This design was run with modified .lib files in place of the original ASAP7 PDK's. Gate delays, capacitances and power were changed (see the excerpt below), so these are not the results of the original ASAP7. The PDK's .lef, .gds and wire RC files are unchanged.

==> src/rtl/sar_result_averager.sv <==
// Block averager for SAR conversion results: sums 2^LOG2_N codes captured on
// conversion-done pulses and hands the truncated mean out through a one-entry valid/ready register.
module sar_result_averager #(
    parameter int DATA_W = 8,
    parameter int LOG2_N = 3
) (
    input  logic                                 clk,
    input  logic                                 reset_n,
    input  logic                                 sample_pulse,
    input  logic [DATA_W-1:0]                    sample_data,
    input  logic                                 clear,
    output logic [DATA_W-1:0]                    avg_data,
    output logic                                 avg_valid,
    input  logic                                 avg_ready,
    output logic [((LOG2_N < 1) ? 1 : LOG2_N)-1:0] sample_count,
    output logic                                 overrun
);

    localparam int CNT_W = (LOG2_N < 1) ? 1 : LOG2_N;
    localparam int ACC_W = DATA_W + LOG2_N;
    localparam logic [CNT_W-1:0] CNT_LAST = CNT_W'((1 << LOG2_N) - 1);

    typedef enum logic {
        EMPTY = 1'b0,
        FULL  = 1'b1
    } out_state_e;

    out_state_e        state_q, state_d;
    logic [ACC_W-1:0]  acc_q, acc_d;
    logic [CNT_W-1:0]  cnt_q, cnt_d;
    logic [DATA_W-1:0] avg_data_q, avg_data_d;
    logic              overrun_q, overrun_d;

    logic [ACC_W-1:0]  sum;
    logic              block_done;
    logic [DATA_W-1:0] result;

    // Dropping the low LOG2_N bits is the divide by N; no rounding.
    function automatic logic [DATA_W-1:0] trunc_mean(input logic [ACC_W-1:0] total);
        return total[ACC_W-1:LOG2_N];
    endfunction

    always_comb begin
        sum        = acc_q + ACC_W'(sample_data);
        block_done = sample_pulse && (cnt_q == CNT_LAST);
        result     = trunc_mean(sum);
    end

    always_comb begin
        acc_d      = acc_q;
        cnt_d      = cnt_q;
        state_d    = state_q;
        avg_data_d = avg_data_q;
        overrun_d  = overrun_q;

        if (clear) begin
            acc_d      = '0;
            cnt_d      = '0;
            state_d    = EMPTY;
            avg_data_d = '0;
            overrun_d  = 1'b0;
        end else begin
            if (sample_pulse) begin
                if (block_done) begin
                    acc_d = '0;
                    cnt_d = '0;
                end else begin
                    acc_d = sum;
                    cnt_d = cnt_q + CNT_W'(1);
                end
            end

            unique case (state_q)
                EMPTY: begin
                    if (block_done) begin
                        avg_data_d = result;
                        state_d    = FULL;
                    end
                end
                FULL: begin
                    // A completion arriving while the old value is being
                    // consumed replaces it cleanly; only a blocked one is lost.
                    if (block_done && avg_ready) begin
                        avg_data_d = result;
                    end else if (block_done) begin
                        overrun_d = 1'b1;
                    end else if (avg_ready) begin
                        state_d = EMPTY;
                    end
                end
                default: state_d = EMPTY;
            endcase
        end
    end

    always_ff @(posedge clk or negedge reset_n) begin
        if (!reset_n) begin
            state_q    <= EMPTY;
            acc_q      <= '0;
            cnt_q      <= '0;
            avg_data_q <= '0;
            overrun_q  <= 1'b0;
        end else begin
            state_q    <= state_d;
            acc_q      <= acc_d;
            cnt_q      <= cnt_d;
            avg_data_q <= avg_data_d;
            overrun_q  <= overrun_d;
        end
    end

    assign avg_data     = avg_data_q;
    assign avg_valid    = (state_q == FULL);
    assign sample_count = cnt_q;
    assign overrun      = overrun_q;

endmodule

==> config.mk <==
export PLATFORM = asap7
export DESIGN_NAME = sar_result_averager
export DESIGN_NICKNAME = d
export VERILOG_FILES = /design/src/rtl/sar_result_averager.sv
export SDC_FILE = /design/constraint.sdc
export NUM_CORES = 1
export LEC_CHECK = 0
export ABC_AREA = 1
export ABC_CLOCK_PERIOD_IN_PS = 620
export BUFFER_PORTS_ARGS = -buffer_cell BUFx3_ASAP7_75t_R
export CAP_MARGIN = 40
export CORE_UTILIZATION = 30
export CORNER = TC
export CTS_CLUSTER_DIAMETER = 50
export CTS_CLUSTER_SIZE = 20
export DETAILED_ROUTE_END_ITERATION = 10
export PLACE_DENSITY_LB_ADDON = 0.05
export SLEW_MARGIN = 30
export SYNTH_ARGS = -nofsm -noshare
export SYNTH_HDL_FRONTEND = slang
export SYNTH_SLANG_ARGS = --single-unit
export TC_NLDM_LIB_FILES = /design/modified/asap7sc7p5t_AO_RVT_TT_nldm_211120.lib /design/modified/asap7sc7p5t_INVBUF_RVT_TT_nldm_220122.lib /design/modified/asap7sc7p5t_OA_RVT_TT_nldm_211120.lib /design/modified/asap7sc7p5t_SIMPLE_RVT_TT_nldm_211120.lib /design/modified/asap7sc7p5t_SEQ_RVT_TT_nldm_220123.lib
==> constraint.sdc <==
# times in ps, capacitances in fF
create_clock -name clk -period 620 [get_ports clk]
set_input_delay 124 -clock clk [delete_from_list [all_inputs] [get_ports clk]]
set_output_delay 124 -clock clk [all_outputs]
set_load 0.5 [all_outputs]
==> asap7_excerpts/config.mk <==
# Some lines of asap7/config.mk
# A value set with ?= is a default, which the design's own settings replace.
export DONT_USE_CELLS          = *x1p*_ASAP7* *xp*_ASAP7*
export DONT_USE_CELLS          += SDF* ICG*
export PLACE_DENSITY ?= 0.60
export MIN_ROUTING_LAYER       ?= M2
export MIN_CLK_ROUTING_LAYER   ?= M4
export MAX_ROUTING_LAYER       ?= M7
==> asap7_excerpts/tech.lef <==
# Some lines of asap7/lef/asap7_tech_1x_201209.lef
LAYER M1
  TYPE ROUTING ;
  DIRECTION VERTICAL ;
  PITCH 0.036 ;
  WIDTH 0.018 ;
END M1
LAYER M2
  TYPE ROUTING ;
  DIRECTION HORIZONTAL ;
  WIDTH 0.018 ;
  PITCH 0.045 0.036 ;
END M2
LAYER M3
  TYPE ROUTING ;
  DIRECTION VERTICAL ;
  PITCH 0.036 ;
  WIDTH 0.018 ;
END M3
LAYER M4
  TYPE ROUTING ;
  DIRECTION HORIZONTAL ;
  PITCH 0.048 ;
  WIDTH 0.024 ;
END M4
LAYER M5
  TYPE ROUTING ;
  DIRECTION VERTICAL ;
  PITCH 0.048 ;
  WIDTH 0.024 ;
END M5
LAYER M6
  TYPE ROUTING ;
  DIRECTION HORIZONTAL ;
  PITCH 0.064 ;
  WIDTH 0.032 ;
END M6
LAYER M7
  TYPE ROUTING ;
  DIRECTION VERTICAL ;
  PITCH 0.064 ;
  WIDTH 0.032 ;
  TYPE ROUTING ;
  DIRECTION VERTICAL ;
END M7
# Some lines of asap7/lef/asap7sc7p5t_28_R_1x_220121a.lef
SITE asap7sc7p5t
  CLASS CORE ;
  SIZE 0.054 BY 0.270 ;
END asap7sc7p5t
==> asap7_excerpts/setRC.tcl <==
# Some lines of asap7/setRC.tcl
# kohm/um and fF/um, for estimates until the routed wires are extracted.
set_layer_rc -layer M2 -resistance 4.62311E-02 -capacitance 1.84542E-01
set_layer_rc -layer M3 -resistance 3.63251E-02 -capacitance 1.53955E-01
set_layer_rc -layer M4 -resistance 2.03083E-02 -capacitance 1.89434E-01
set_layer_rc -layer M5 -resistance 1.93005E-02 -capacitance 1.71593E-01
set_layer_rc -layer M6 -resistance 1.18619E-02 -capacitance 1.76146E-01
set_layer_rc -layer M7 -resistance 1.25311E-02 -capacitance 1.47030E-01
set_wire_rc -signal -resistance 3.23151E-02 -capacitance 1.73323E-01
set_wire_rc -clock -resistance 5.13971E-02 -capacitance 1.44549E-01
==> asap7_excerpts/modified/cells.lib <==
/* Modified .lib (not the original ASAP7 values) */
/* Excerpt of the modified library that the flow read. Cells: for some kinds of gate, the type with
   the most total area after synthesis of run 1. Some cells of the worst setup path after layout of
   run 1 are included. Delay tables are given for some arcs of that path, cut to the rows and
   columns near its slews and loads. Of an arc's conditions, only those that set its delay on the
   path are kept. The other tables are samples, cut to their first index points. Units and nominal
   conditions, the same in each file, are given once. Other cells, attributes and tables are
   omitted. */
/* /design/modified/asap7sc7p5t_AO_RVT_TT_nldm_211120.lib (modified) */
library (asap7sc7p5t_AO_RVT_TT_nldm_211120) {
  delay_model : table_lookup;
  capacitive_load_unit (1,ff);
  leakage_power_unit : "1pW";
  time_unit : "1ps";
  voltage_unit : "1V";
  nom_voltage : 0.7;
  lu_table_template (delay_template_7x7_x1) {
    variable_1 : input_net_transition;
    variable_2 : total_output_net_capacitance;
  }
  power_lut_template (power_template_7x7_x1) {
    variable_1 : input_transition_time;
    variable_2 : total_output_net_capacitance;
  }
  cell (AO31x2_ASAP7_75t_R) {
    area : 0.23328;
    leakage_power () {
      value : 236.309;
    }
    pin (Y) {
      direction : output;
      function : "(A1 * A2 * A3) + (B)";
      internal_power () {
        related_pin : "B";
        when : "(!A1 * !A2 * !A3)";
        rise_power (power_template_7x7_x1) {
          index_1 ("5, 10");
          index_2 ("1.44, 2.88, 5.76");
          values ( \
            "0.187342, 0.19835, 0.208417", \
            "0.175657, 0.185979, 0.197739" \
          );
        }
      }
    }
    pin (A1) {
      direction : input;
      capacitance : 1.04111;
    }
    pin (A2) {
      direction : input;
      capacitance : 0.969084;
    }
    pin (A3) {
      direction : input;
      capacitance : 0.959411;
    }
    pin (B) {
      direction : input;
      capacitance : 0.857068;
    }
  }
  cell (AOI21x1_ASAP7_75t_R) {
    area : 0.11664;
    pin (Y) {
      direction : output;
      function : "(!A1 * !B) + (!A2 * !B)";
      timing () {
        related_pin : "B";
        timing_sense : negative_unate;
        timing_type : combinational;
        when : "(A1 * !A2)";
        cell_fall (delay_template_7x7_x1) {
          index_1 ("20, 40, 80, 160");
          index_2 ("1.44, 2.88, 5.76");
          values ( \
            "14.5188, 18.8743, 26.72", \
            "19.292, 25.2433, 34.6352", \
            "25.6889, 33.9134, 46.5288", \
            "34.3212, 45.5113, 62.7436" \
          );
        }
      }
    }
    pin (A1) {
      direction : input;
      capacitance : 1.04577;
    }
    pin (A2) {
      direction : input;
      capacitance : 0.905492;
    }
    pin (B) {
      direction : input;
      capacitance : 1.06631;
    }
  }
}
/* /design/modified/asap7sc7p5t_INVBUF_RVT_TT_nldm_220122.lib (modified) */
library (asap7sc7p5t_INVBUF_RVT_TT_nldm_211120) {
  lu_table_template (delay_template_7x7_x1) {
    variable_1 : input_net_transition;
    variable_2 : total_output_net_capacitance;
  }
  power_lut_template (power_template_7x7_x1) {
    variable_1 : input_transition_time;
    variable_2 : total_output_net_capacitance;
  }
  cell (BUFx6f_ASAP7_75t_R) {
    area : 0.1458;
    leakage_power () {
      value : 405.179;
    }
    pin (Y) {
      direction : output;
      function : "A";
      timing () {
        related_pin : "A";
        timing_sense : positive_unate;
        timing_type : combinational;
        cell_rise (delay_template_7x7_x1) {
          index_1 ("5, 10, 20");
          index_2 ("2.88, 5.76");
          values ( \
            "16.1578, 18.8214", \
            "18.0619, 20.72", \
            "21.6981, 24.3454" \
          );
        }
      }
    }
    pin (A) {
      direction : input;
      capacitance : 1.20287;
    }
  }
  cell (INVx1_ASAP7_75t_R) {
    area : 0.04374;
    leakage_power () {
      value : 55.2515;
    }
    pin (Y) {
      direction : output;
      function : "!A";
      timing () {
        related_pin : "A";
        timing_sense : negative_unate;
        timing_type : combinational;
        cell_rise (delay_template_7x7_x1) {
          index_1 ("20, 40");
          index_2 ("1.44, 2.88");
          values ( \
            "19.3911, 26.879", \
            "26.2872, 35.8598" \
          );
        }
      }
      internal_power () {
        related_pin : "A";
        rise_power (power_template_7x7_x1) {
          index_1 ("5, 10, 20");
          index_2 ("0.72, 1.44");
          values ( \
            "0.173854, 0.178403", \
            "0.166219, 0.17051", \
            "0.163542, 0.166255" \
          );
        }
      }
    }
    pin (A) {
      direction : input;
      capacitance : 0.570334;
    }
  }
}
/* /design/modified/asap7sc7p5t_OA_RVT_TT_nldm_211120.lib (modified) */
library (asap7sc7p5t_OA_RVT_TT_nldm_211120) {
  lu_table_template (delay_template_7x7_x1) {
    variable_1 : input_net_transition;
    variable_2 : total_output_net_capacitance;
  }
  cell (OA21x2_ASAP7_75t_R) {
    area : 0.10206;
    leakage_power () {
      value : 152.927;
    }
    pin (Y) {
      direction : output;
      function : "(A1 * B) + (A2 * B)";
      timing () {
        related_pin : "A1";
        timing_sense : positive_unate;
        timing_type : combinational;
        cell_rise (delay_template_7x7_x1) {
          index_1 ("5, 10, 20");
          index_2 ("1.44, 2.88");
          values ( \
            "33.2351, 39.0461", \
            "35.6315, 41.4385", \
            "40.8474, 46.5662" \
          );
        }
      }
    }
    pin (A1) {
      direction : input;
      capacitance : 0.554684;
    }
    pin (A2) {
      direction : input;
      capacitance : 0.584891;
    }
    pin (B) {
      direction : input;
      capacitance : 0.572654;
    }
  }
}
/* /design/modified/asap7sc7p5t_SIMPLE_RVT_TT_nldm_211120.lib (modified) */
library (asap7sc7p5t_SIMPLE_RVT_TT_nldm_211120) {
  lu_table_template (delay_template_7x7_x1) {
    variable_1 : input_net_transition;
    variable_2 : total_output_net_capacitance;
  }
  cell (AND2x2_ASAP7_75t_R) {
    area : 0.08748;
    leakage_power () {
      value : 143.795;
    }
    pin (Y) {
      direction : output;
      function : "(A * B)";
      timing () {
        related_pin : "A";
        timing_sense : positive_unate;
        timing_type : combinational;
        cell_rise (delay_template_7x7_x1) {
          index_1 ("5, 10, 20");
          index_2 ("1.44, 2.88, 5.76");
          values ( \
            "27.4702, 32.5357, 41.3365", \
            "29.1826, 34.2328, 43.0675", \
            "32.4461, 37.4877, 46.2998" \
          );
        }
      }
    }
    pin (A) {
      direction : input;
      capacitance : 0.63799;
    }
    pin (B) {
      direction : input;
      capacitance : 0.694745;
    }
  }
  cell (FAx1_ASAP7_75t_R) {
    area : 0.20412;
    pin (CON) {
      direction : output;
      function : "(!A * !B) + (!A * !CI) + (!B * !CI)";
      timing () {
        related_pin : "CI";
        timing_sense : negative_unate;
        timing_type : combinational;
        when : "(!A * B)";
        cell_rise (delay_template_7x7_x1) {
          index_1 ("40, 80");
          index_2 ("1.44, 2.88");
          values ( \
            "42.3448, 55.935", \
            "55.5255, 71.6663" \
          );
        }
      }
    }
    pin (SN) {
      direction : output;
      function : "(A * B * !CI) + (A * !B * CI) + (!A * B * CI) + (!A * !B * !CI)";
    }
    pin (A) {
      direction : input;
      capacitance : 1.73561;
    }
    pin (B) {
      direction : input;
      capacitance : 1.89687;
    }
    pin (CI) {
      direction : input;
      capacitance : 1.41974;
    }
  }
  cell (MAJx2_ASAP7_75t_R) {
    area : 0.13122;
    leakage_power () {
      value : 119.951;
    }
    pin (Y) {
      direction : output;
      function : "(A * B) + (A * C) + (B * C)";
    }
    pin (A) {
      direction : input;
      capacitance : 0.567737;
    }
    pin (B) {
      direction : input;
      capacitance : 1.07132;
    }
    pin (C) {
      direction : input;
      capacitance : 0.91106;
    }
  }
  cell (NAND2x1_ASAP7_75t_R) {
    area : 0.08748;
    leakage_power () {
      value : 99.4467;
    }
    pin (Y) {
      direction : output;
      function : "(!A) + (!B)";
      timing () {
        related_pin : "B";
        timing_sense : negative_unate;
        timing_type : combinational;
        cell_rise (delay_template_7x7_x1) {
          index_1 ("20, 40");
          index_2 ("1.44, 2.88, 5.76");
          values ( \
            "25.841, 34.8833, 52.5916", \
            "34.6689, 46.0247, 64.3969" \
          );
        }
      }
    }
    pin (A) {
      direction : input;
      capacitance : 0.980281;
    }
    pin (B) {
      direction : input;
      capacitance : 0.980428;
    }
  }
  cell (NOR2x1_ASAP7_75t_R) {
    area : 0.08748;
    leakage_power () {
      value : 67.2915;
    }
    pin (Y) {
      direction : output;
      function : "(!A * !B)";
      timing () {
        related_pin : "A";
        timing_sense : negative_unate;
        timing_type : combinational;
        cell_fall (delay_template_7x7_x1) {
          index_1 ("40, 80, 160");
          index_2 ("1.44, 2.88, 5.76");
          values ( \
            "34.9639, 44.6234, 60.0775", \
            "46.7595, 60.0995, 80.8245", \
            "63.3591, 81.5104, 109.879" \
          );
        }
      }
    }
    pin (A) {
      direction : input;
      capacitance : 0.971319;
    }
    pin (B) {
      direction : input;
      capacitance : 0.986665;
    }
  }
  cell (OR2x2_ASAP7_75t_R) {
    area : 0.08748;
    leakage_power () {
      value : 183.227;
    }
    pin (Y) {
      direction : output;
      function : "(A) + (B)";
      timing () {
        related_pin : "A";
        timing_sense : positive_unate;
        timing_type : combinational;
        cell_rise (delay_template_7x7_x1) {
          index_1 ("5, 10, 20");
          index_2 ("1.44, 2.88, 5.76");
          values ( \
            "20.3722, 24.0869, 30.7321", \
            "22.3147, 26.047, 32.6952", \
            "26.0224, 29.7065, 36.352" \
          );
        }
      }
    }
    pin (A) {
      direction : input;
      capacitance : 0.50165;
    }
    pin (B) {
      direction : input;
      capacitance : 0.515556;
    }
  }
  cell (TIEHIx1_ASAP7_75t_R) {
    area : 0.04374;
    leakage_power () {
      value : 0.982053;
    }
    pin (H) {
      direction : output;
      function : "1";
    }
  }
  cell (XOR2x2_ASAP7_75t_R) {
    area : 0.16038;
    leakage_power () {
      value : 260.832;
    }
    pin (Y) {
      direction : output;
      function : "(A * !B) + (!A * B)";
      timing () {
        related_pin : "A";
        timing_sense : positive_unate;
        timing_type : combinational;
        when : "!B";
        cell_rise (delay_template_7x7_x1) {
          index_1 ("5, 10");
          index_2 ("1.44, 2.88");
          values ( \
            "39.1955, 45.8428", \
            "41.248, 47.8909" \
          );
        }
      }
    }
    pin (A) {
      direction : input;
      capacitance : 0.84717;
    }
    pin (B) {
      direction : input;
      capacitance : 0.894269;
    }
  }
}
/* /design/modified/asap7sc7p5t_SEQ_RVT_TT_nldm_220123.lib (modified) */
library (asap7sc7p5t_SEQ_RVT_TT_nldm_220123) {
  lu_table_template (delay_template_7x7) {
    variable_1 : input_net_transition;
    variable_2 : total_output_net_capacitance;
  }
  power_lut_template (passive_power_template_7x1) {
    variable_1 : input_transition_time;
  }
  cell (DFFASRHQNx1_ASAP7_75t_R) {
    area : 0.37908;
    leakage_power () {
      value : 207.76;
    }
    pin (QN) {
      direction : output;
      function : "IQN";
      timing () {
        related_pin : "CLK";
        timing_sense : non_unate;
        timing_type : rising_edge;
        cell_rise (delay_template_7x7) {
          index_1 ("40, 80, 160");
          index_2 ("2.88, 5.76");
          values ( \
            "137.716, 163.391", \
            "152.098, 177.773", \
            "171.635, 197.313" \
          );
        }
      }
    }
    pin (CLK) {
      direction : input;
      capacitance : 0.611027;
      internal_power () {
        when : "(!D * !RESETN * !SETN * !QN)";
        rise_power (passive_power_template_7x1) {
          index_1 ("5, 10, 20");
          values ( \
            "0.245653, 0.242979, 0.23849" \
          );
        }
      }
    }
    pin (D) {
      direction : input;
      capacitance : 0.741416;
    }
    pin (RESETN) {
      direction : input;
      capacitance : 0.976523;
    }
    pin (SETN) {
      direction : input;
      capacitance : 1.42487;
    }
    ff (IQN,IQNN) {
      clear : "!SETN";
      clocked_on : "CLK";
      next_state : "!D";
      preset : "!RESETN";
    }
  }
}
# results with the modified .lib
Use of the excerpt's cells after synthesis of run 1
{ "synth_cell_usage": {"columns": ["lib_cell", "n", "area_um2"], "rows": [
  ["DFFASRHQNx1", 24, 9.098],
  ["AO31x2", 9, 2.100],
  ["INVx1", 47, 2.056],
  ["NOR2x1", 23, 2.012],
  ["AOI21x1", 16, 1.866],
  ["NAND2x1", 13, 1.137],
  ["AND2x2", 8, 0.700],
  ["OR2x2", 8, 0.700],
  ["OA21x2", 4, 0.408],
  ["XOR2x2", 2, 0.321],
  ["BUFx6f", 2, 0.292],
  ["MAJx2", 2, 0.262],
  ["FAx1", 1, 0.204],
  ["TIEHIx1", 1, 0.044],
  ["types not in the excerpt (18)", 46, 4.928],
  ["total", 206, 26.127]
]} }

Cell delays on the worst setup path of the routed design of run 1
With extracted wires. A load is pins plus wire; the timer also models wire resistance, so a delay can differ from the table's value at that load.
{ "layout_launch": {"path_type": "register to register", "launch_clk_at_ps": 61.3} }
{ "layout_path_arcs": {"columns": ["lib_cell", "arc", "edge_in_out", "wire_delay_in_ps", "in_slew_ps", "fanout", "load_fF", "cell_delay_ps", "t_out_ps"], "rows": [
  ["DFFASRHQNx1", "CLK -> QN", "rise -> rise", 0.0, 60.8, 4, 2.92, 145.4, 206.7],
  ["NOR2x1", "A -> Y", "rise -> fall", 0.2, 72.5, 1, 1.51, 45.2, 252.0],
  ["FAx1", "CI -> CON", "fall -> rise", 0.1, 45.8, 2, 1.96, 49.3, 301.5],
  ["AOI21x1", "B -> Y", "rise -> fall", 0.1, 68.9, 3, 3.29, 33.1, 334.7],
  ["INVx2", "A -> Y", "fall -> rise", 0.3, 38.1, 1, 0.96, 16.2, 351.2],
  ["AOI21x1", "A2 -> Y", "rise -> fall", 0.1, 17.5, 3, 3.85, 21.5, 372.8],
  ["NAND2x1", "B -> Y", "fall -> rise", 0.3, 38.1, 2, 1.85, 36.9, 410.0],
  ["AOI211x1", "A1 -> Y", "rise -> fall", 0.1, 50.3, 1, 0.70, 25.5, 435.6],
  ["INVx1", "A -> Y", "fall -> rise", 0.1, 28.9, 2, 2.18, 26.7, 462.4],
  ["AO31x2", "A1 -> Y", "rise -> rise", 0.2, 33.4, 1, 0.79, 28.9, 491.5]
]} }
{ "layout_capture": {"t_arrival_ps": 491.6, "t_required_ps": 657.8, "slack_ps": 166.2} }

# results with the modified .lib
==> results.json, run 1 <==
{
  "outcome": "finished, final reports clean",
  "grt_overflow": 0,
  "dr_wl_m4_um": 20,
  "root_buffer": "BUFx2",
  "yosysSeqAreaShare": 0.348,
  "placement_rows": 34,
  "final_cell_mix": "INVx1, BUFx3, DFFASRHQNx1, TIEHIx1, NOR2x1",
  "place_congestion": 0.510,
  "fp.dieArea_um2": 128,
  "track_usage": 0.0502,
  "wl_per_cell_um": 1.51,
  "synth_area_leaders": "DFFASRHQNx1, AO31x2, INVx1",
  "holdBufCountCts": 0,
  "skew_ps": 6.28,
  "vdd_ir_drop_max_mv": 1.12,
  "start_kind": "flip-flop",
  "rrSetupSlack_ps": 166,
  "crit_slowest_cell": "DFFASRHQNx1",
  "drive_gt1_frac": 0.300,
  "r2r_start": "acc_q[0]",
  "cp_common_cell": "AOI21x1",
  "max_stage_delay_ps": 145,
  "drtPass1Iterations": 2,
  "cellLeakagePower_nw": 21.2,
  "syn_inst": 206,
  "hp-class": "input pin to asynchronous set/reset pin",
  "io_pins": 26,
  "cellPowerDensity_mw_per_mm2": 4150,
  "area_delta_synth_final_pct": 20.4,
  "syn_area_per_cell_um2": 0.127,
  "dr_wl_m3_um": 243,
  "clk_latency_ps": 61,
  "coreArea_um2": 85.3,
  "drcViolationCount": 0,
  "grt_max_degree": 25,
  "ys_seq_elements": 24,
  "synth_top_cell_area_share": 0.348,
  "setup.worst_path.end": "avg_data[5]",
  "cts_resized": 0,
  "cp.required_ps": 658,
  "cts.clk_slew.worst_paths_ps": 61,
  "cts_buffers": 3,
  "arrival_ps": 492,
  "die-width_um": 11.3,
  "hpwl_um": 392,
  "drt_iter0_drc": 28,
  "start_util": 0.306,
  "grt_pass1_vias": 1748,
  "cp-end-kind": "flip-flop",
  "vias": 1710,
  "slew_headroom": 0.637,
  "syn-cell-area_um2": 26.1,
  "fillCellCount": 486,
  "final_nets": 268,
  "crit_chain": "NOR2x1 -> FAx1 -> AOI21x1 -> INVx2 -> AOI21x1 -> NAND2x1 -> AOI211x1 -> INVx1 -> AO31x2",
  "rr_worst_depth": 9,
  "path_class": "flip-flop to flip-flop",
  "clock-sinks": 24,
  "period_minus_slack_ps": 454,
  "cts_setup_buffers": 0,
  "die_h_um": 11.3,
  "n_antenna_cell": 0,
  "final-hold-violation-count": 0,
  "crit_fanout": 4,
  "tightest_slew_ps": 116,
  "drv_slew": 0,
  "yosysUniqueCellTypes": 32,
  "portBuffers": 25,
  "worstReg2RegEnd": "avg_data[5]",
  "cts_tree": "built",
  "setup_viol": 0,
  "ys.warnings.count": 1,
  "fin_setup_tns_ps": 0,
  "final_common_cell": "INVx1",
  "rsz0062_at_grt": "no",
  "grt_pass1_wl_um": 809,
  "wl_um": 486,
  "power.total_mw": 0.130,
  "vias_per_cell": 5.33,
  "cap_viol_max_count": 0,
  "critical_path.startpoint": "acc_q[0]",
  "htree_num_levels": 1,
  "max-clock-path-buffers": 2,
  "synth.largest_area_cell": "DFFASRHQNx1",
  "period_share": 0.732,
  "wl_m2_um": 206,
  "postRouteAntennaNets": 0,
  "fmax_mhz": 2200
}
cells by family (layout without fill, tap and decap cells):
kind of cell,Yosys count,in the layout,share of synthesized area
other,1,24,0.00167
AO/OA/AOI/OAI,51,51,0.269
AND/OR/NAND/NOR,65,65,0.229
XOR/XNOR,3,3,0.0190
buffers and inverters,59,83,0.115
adder cells (fa/ha/maj),3,3,0.0179
flip-flops,24,24,0.348
worst max-delay path: cells and delay by family (launching register included):
| kind | cells | cell delay [ps] |
|---|---|---|
| flip-flops | 1 | 145 |
| AO/OA/AOI/OAI | 4 | 109 |
| AND/OR/NAND/NOR | 2 | 82 |
| adder cells (fa/ha/maj) | 1 | 49 |
| buffers and inverters | 2 | 43 |
power by group:
| part | total (mW) | internal (mW) | leakage [nW] | switching (mW) |
|---|---|---|---|---|
| clock network | 0.0420 | 0.0234 | 0.912 | 0.0186 |
| registers | 0.0369 | 0.0327 | 2.63 | 0.00419 |
| logic | 0.0515 | 0.0235 | 17.6 | 0.0280 |
| total | 0.130 | 0.0796 | 21.2 | 0.0508 |
synthesized netlist by cell type (all sizes together):
library cell / instances
INV: 53
NOR2: 25
DFFASRHQN: 24
AOI21: 16
NAND2: 15
AND2: 9
AO31: 9
OR2: 8
AO21: 7
AOI22: 7
BUF: 6
AND3: 5
OA21: 4
AO32: 3
XOR2: 3
MAJ: 2
OAI21: 2
OR3: 2
AO22: 1
AOI211: 1
FA: 1
OA211: 1
OR4: 1
TIEHI: 1
sequential cells by signal, summed over array words and instances, names as in the netlist:
register / flops
sample_count: 3
acc_q: 11
avg_data: 8
avg_valid: 1
overrun: 1
worst min-delay path by stage:
stage / from / end / slack [ps] / cells after the start
6_report: reset_n / avg_data[2] / 26 / 1
5_1_grt: reset_n / acc_q[5] / 27 / 1
4_1_cts: reset_n / acc_q[3] / 28 / 1
3_5_place_dp: overrun / overrun / 111 / 2
3_3_place_gp: overrun / overrun / 111 / 2
2_1_floorplan: reset_n / acc_q[0] / 85 / 0
metrics by stage:
step | instance area [µm²] | hold WS (ps) | std cells | worst slack [ps] | util
after floorplan | 27.1 | 85.5 | 229 | 193 | -
after global routing | 31.4 | 27.1 | 321 | 136 | 0.369
after detailed placement | 30.8 | 111 | 317 | 149 | 0.361
final | 31.4 | 25.8 | 321 | 166 | 0.369
after CTS | 31.4 | 28.0 | 321 | 162 | 0.369
after global placement | 30.8 | 111 | 317 | 152 | 0.361
metal layers:
metal,track usage,share of wire,vias to the layer above
M2,0.111,0.42,943
M5,0.0130,0.031,0
M6,0,0,0
M7,0,0,-
M1,-,-,710
M4,0.0122,0.041,18
M3,0.107,0.50,39
area by class of cell:
cell class	count	area, µm²	area share
clock buffer	4	0.656	0.0209
multi-input combinational	122	14.0	0.445
inverter	53	2.41	0.0765
timing repair buffer	26	2.27	0.0723
tap	68	1.98	0.0631
sequential	24	9.10	0.289
tie	24	1.05	0.0334
(Power assumes the default switching activity.)
==> run 2, diff against run 1 <==
--- a/config.mk
+++ b/config.mk
@@ -6,7 +6,7 @@
 export NUM_CORES = 1
 export LEC_CHECK = 0
 export ABC_AREA = 1
-export ABC_CLOCK_PERIOD_IN_PS = 620
+export ABC_CLOCK_PERIOD_IN_PS = 380
 export BUFFER_PORTS_ARGS = -buffer_cell BUFx3_ASAP7_75t_R
 export CAP_MARGIN = 40
 export CORE_UTILIZATION = 30
==> constraint.sdc (replaced) <==
# times in ps, capacitances in fF
create_clock -name clk -period 380 [get_ports clk]
set_input_delay 76 -clock clk [delete_from_list [all_inputs] [get_ports clk]]
set_output_delay 76 -clock clk [all_outputs]
set_load 0.5 [all_outputs]
# results with the modified .lib
==> results.json, run 2 (synthesis results as in run 1) <==
{
  "wl_per_cell_um": 1.45,
  "utilization": 0.401,
  "drt_iter0_drc": 37,
  "cts.clk_slew.worst_paths_ps": 61,
  "placed_area_um2": 32.5,
  "postRouteAntennaNets": 0,
  "cp.required_ps": 417,
  "vias_per_cell": 5.17,
  "fin_ws_ps": -35.4,
  "rsz0062_at_grt": "yes",
  "period_minus_slack_ps": 415,
  "max-clock-path-buffers": 2,
  "htree_num_levels": 1,
  "top_register": "acc_q",
  "drcViolationCount": 0,
  "cellLeakagePower_nw": 25.3,
  "tightest_slew_ps": 124,
  "vias": 1825,
  "cts_tree": "built",
  "drive_gt1_frac": 0.379,
  "max_stage_delay_ps": 136,
  "dr_wl_m4_um": 17,
  "drtPass1Iterations": 3,
  "die_h_um": 11.3,
  "n_antenna_cell": 0,
  "holdWs_ps": 18.8,
  "vdd_ir_drop_max_mv": 1.89,
  "grt_overflow": 0,
  "final_cell_area_um2": 34.2,
  "wl_um": 511,
  "cts_buffers": 3,
  "wl_m2_um": 229,
  "cts_resized": 0,
  "coreArea_um2": 85.3,
  "setup_viol": 11,
  "fmax_mhz": 2410,
  "skew_ps": 7.58,
  "grt_pass1_wl_um": 861,
  "drv_slew": 0,
  "placement_rows": 34,
  "violations": "setup timing",
  "dp_cells": 337,
  "area_delta_synth_final_pct": 30.9,
  "hpwl_um": 417,
  "dr_wl_m3_um": 249,
  "cp-end-kind": "flip-flop",
  "place_congestion": 0.521,
  "path_class": "flip-flop to flip-flop",
  "start_util": 0.306,
  "period_share": 1.09,
  "grt_pass1_vias": 1827,
  "root_buffer": "BUFx2",
  "crit_chain": "NOR2x1 -> FAx1 -> AOI21x1 -> INVx2 -> AOI21x1 -> NAND2x1 -> AOI21x1 -> AOI21x1 -> INVx2 -> AO31x2",
  "crit_slowest_cell": "DFFASRHQNx1",
  "cellPowerDensity_mw_per_mm2": 6670,
  "largest_reg_flops": 11,
  "cap_viol_max_count": 0,
  "portBuffers": 25,
  "arrival_ps": 453,
  "outcome": "finished, violations left",
  "track_usage": 0.0542,
  "dp_slack_ps": -31.9,
  "clock-sinks": 24,
  "cp_common_cell": "AOI21x1",
  "final-hold-violation-count": 0,
  "final_cell_mix": "BUFx3, INVx1, DFFASRHQNx1, TIEHIx1, NOR2x1",
  "clk_latency_ps": 62,
  "crit_fanout": 3,
  "slew_headroom": 0.611,
  "grt_max_degree": 20,
  "die-width_um": 11.3,
  "hp-class": "input pin to asynchronous set/reset pin",
  "fin_cells": 353,
  "final_nets": 300,
  "io_pins": 26,
  "final_common_cell": "BUFx3",
  "start_kind": "flip-flop",
  "fp.dieArea_um2": 128
}
run 2: cell count changes in the layout (fill, tap and decap cells not counted), sizes merged:
cell / delta
BUF: +32
run 2: power breakdown:
part,switching (mW),total (mW),internal [mW]
combinational,0.0505,0.102,0.0510
clock,0.0300,0.0681,0.0381
sequential,0.00504,0.0584,0.0534
total,0.0855,0.228,0.143
run 2: layout make-up:
cell class | count | area (µm²)
tie cells | 24 | 1.05
multi-input cells | 122 | 14.0
well taps | 68 | 1.98
fillers | 494 | 51.1
inverters | 53 | 2.41
flip-flops and latches | 24 | 9.10
clock buffers | 4 | 0.656
repair buffers | 58 | 5.02
run 2: routing by layer:
layer,GRT usage,share of wire,vias to the layer above
M4,0.0122,0.033,19
M6,0,0,0
M7,0,0,-
M1,-,-,774
M2,0.128,0.45,992
M3,0.109,0.49,40
M5,0.0143,0.027,0
run 2: worst paths after layout:
check / slack, ps / cells after the start / from / to
setup reg to reg: -35 / 10 / acc_q[0] / acc_q[9]
min in group clk: 32 / 3 / clear / acc_q[5]
hold / removal: 19 / 4 / reset_n / acc_q[7]
max in group asynchronous: 265 / 5 / reset_n / overrun
setup / recovery: -35 / 10 / acc_q[0] / acc_q[9]
hold reg to reg: 108 / 2 / overrun / overrun
run 2: what timing repair did:
action	4_1_cts	5_1_grt
hold endpoints to repair	24	0
endpoints found under the setup margin	15	15
hold buffers	4	0
setup buffers	7	1
cloned	0	0
pin swaps	11	7
run 2: stage by stage:
stage / power (mW) / setup TNS, ps
4_1_cts: 0.231 / -393
3_3_place_gp: 0.158 / -266
2_1_floorplan: 0.132 / -299
5_1_grt: 0.239 / -663
6_report: 0.228 / -301
3_5_place_dp: 0.158 / -268
run 2: worst max-delay path, delay by kind of cell, from the launching register on:
family / cells / cell delay, ps
fa+ha+maj: 1 / 40
simple gates: 2 / 66
buf+inv: 2 / 30
compound gates: 5 / 119
flops: 1 / 136
==> run 3, diff against run 2 <==
--- a/config.mk
+++ b/config.mk
@@ -9,8 +9,9 @@
 export ABC_CLOCK_PERIOD_IN_PS = 380
 export BUFFER_PORTS_ARGS = -buffer_cell BUFx3_ASAP7_75t_R
 export CAP_MARGIN = 40
-export CORE_UTILIZATION = 30
+export CORE_UTILIZATION = 43
 export CORNER = TC
+export CTS_BUF_LIST = BUFx4_ASAP7_75t_R
 export CTS_CLUSTER_DIAMETER = 50
 export CTS_CLUSTER_SIZE = 20
 export DETAILED_ROUTE_END_ITERATION = 10
# results with the modified .lib
==> results.json, run 3 (synthesis results as in run 1) <==
{
  "outcome": "finished, violations left",
  "violations": "setup timing",
  "wl_per_cell_um": 1.38,
  "path_class": "flip-flop to flip-flop",
  "cp.required_ps": 419,
  "setup_viol": 10,
  "die-width_um": 9.79,
  "placed_area_um2": 31.8,
  "period_minus_slack_ps": 412,
  "cellPowerDensity_mw_per_mm2": 6230,
  "vias_per_cell": 5.55,
  "final-hold-violation-count": 0,
  "max-clock-path-buffers": 2,
  "n_antenna_cell": 0,
  "drcViolationCount": 0,
  "final_cell_area_um2": 32.7,
  "fin_setup_tns_ps": -266,
  "vdd_ir_drop_max_mv": 1.89,
  "grt_pass1_wl_um": 752,
  "rsz0062_at_grt": "yes",
  "grt_max_degree": 25,
  "cts_buffers": 3,
  "hp-class": "input pin to asynchronous set/reset pin",
  "hpwl_um": 375,
  "final_cell_mix": "INVx1, BUFx3, DFFASRHQNx1, TIEHIx1, NOR2x1",
  "top_register": "acc_q",
  "io_pins": 26,
  "tightest_slew_ps": 104,
  "cellLeakagePower_nw": 23.7,
  "start_util": 0.448,
  "skew_ps": 4.05,
  "htree_num_levels": 1,
  "fmax_mhz": 2430,
  "area_delta_synth_final_pct": 25.1,
  "fin_ws_ps": -32.0,
  "postRouteAntennaNets": 0,
  "place_congestion": 0.520,
  "placement_rows": 28,
  "cap_viol_max_count": 0,
  "slew_headroom": 0.676,
  "drv_slew": 0,
  "grt_pass1_vias": 1713,
  "crit_fanout": 3,
  "period_share": 1.08,
  "track_usage": 0.0606,
  "fillCellCount": 339,
  "root_buffer": "BUFx4",
  "cp-end-kind": "flip-flop",
  "cts.clk_slew.worst_paths_ps": 35,
  "rr_worst_depth": 10,
  "wl_um": 457,
  "clock-sinks": 24,
  "vias": 1830,
  "coreArea_um2": 58.4,
  "grt_overflow": 0,
  "drtPass1Iterations": 2,
  "arrival_ps": 451,
  "largest_reg_flops": 11,
  "fp.dieArea_um2": 95.9,
  "die_h_um": 9.79,
  "holdWs_ps": 4.80,
  "final_nets": 289,
  "portBuffers": 25,
  "drive_gt1_frac": 0.358,
  "clk_latency_ps": 63,
  "start_kind": "flip-flop",
  "drt_iter0_drc": 37,
  "cts_tree": "built"
}
-- run 3: cell types whose count changed in the layout (fill, tap and decap cells not counted), sizes merged --
cell | before | now
INV | 53 | 54
BUF | 62 | 50
-- run 3: power by group --
part	total [mW]	leakage, nW	internal (mW)	switching (mW)
registers	0.0584	2.63	0.0535	0.00492
clock network	0.0483	0.493	0.0186	0.0297
logic	0.0969	20.6	0.0473	0.0496
total	0.204	23.7	0.119	0.0842
-- run 3: what timing repair did --
item	CTS	global route
pin swaps	11	8
hold buffers	1	0
setup buffers	4	0
hold endpoints to repair	24	0
cloned	0	0
resized for setup	0	1
setup endpoints to repair	14	11
-- run 3: worst paths after layout --
kind | startpoint | to | slack [ps]
worst max-delay path | acc_q[0] | avg_data[3] | -32
worst min-delay path | reset_n | avg_data[4] | 5
worst max register to register | acc_q[0] | avg_data[3] | -32
worst min register to register | overrun | overrun | 110
max in group asynchronous | reset_n | avg_data[0] | 336
min in group clk | clear | acc_q[5] | 37
-- run 3: area by class of cell --
cell class	count	area (µm²)	share of cell area
clock inverters	1	0.102	0.00312
clock buffers	3	0.306	0.00937
well taps	56	1.63	0.0500
tie cells	24	1.05	0.0321
multi-input cells	122	14.0	0.428
repair buffers	47	4.10	0.125
flip-flops and latches	24	9.10	0.278
inverters	53	2.42	0.0740
-- run 3: per-layer routing --
metal / routed length (µm) / vias to the layer above / global-route usage
M1: - / 753 / -
M2: 186 / 995 / 0.130
M3: 237 / 59 / 0.130
M4: 19 / 23 / 0.0147
M5: 13 / 0 / 0.0183
M6: 0 / 0 / 0
M7: 0 / - / 0
-- run 3: per-stage QoR --
| stage | utilization | setup slack [ps] | std cells | power [mW] |
|---|---|---|---|---|
| 3_5_place_dp | 0.545 | -48.9 | 321 | 0.155 |
| 4_1_cts | 0.560 | -35.3 | 330 | 0.206 |
| 3_3_place_gp | 0.545 | -45.6 | 321 | 0.155 |
| 2_1_floorplan | - | -41.1 | 229 | 0.132 |
| 5_1_grt | 0.560 | -48.9 | 330 | 0.212 |
| 6_report | 0.560 | -32.0 | 330 | 0.204 |
-- run 3: critical path, cell delays in order (launching register included) --
cell,delay [ps]
DFFASRHQNx1,129
NOR2x1,37
FAx1,38
AOI21x1,29
INVx2,13
AOI21x1,26
AOI21x1,21
BUFx3,26
AOI21x1,14
AND2x2,32
AO21x1,22
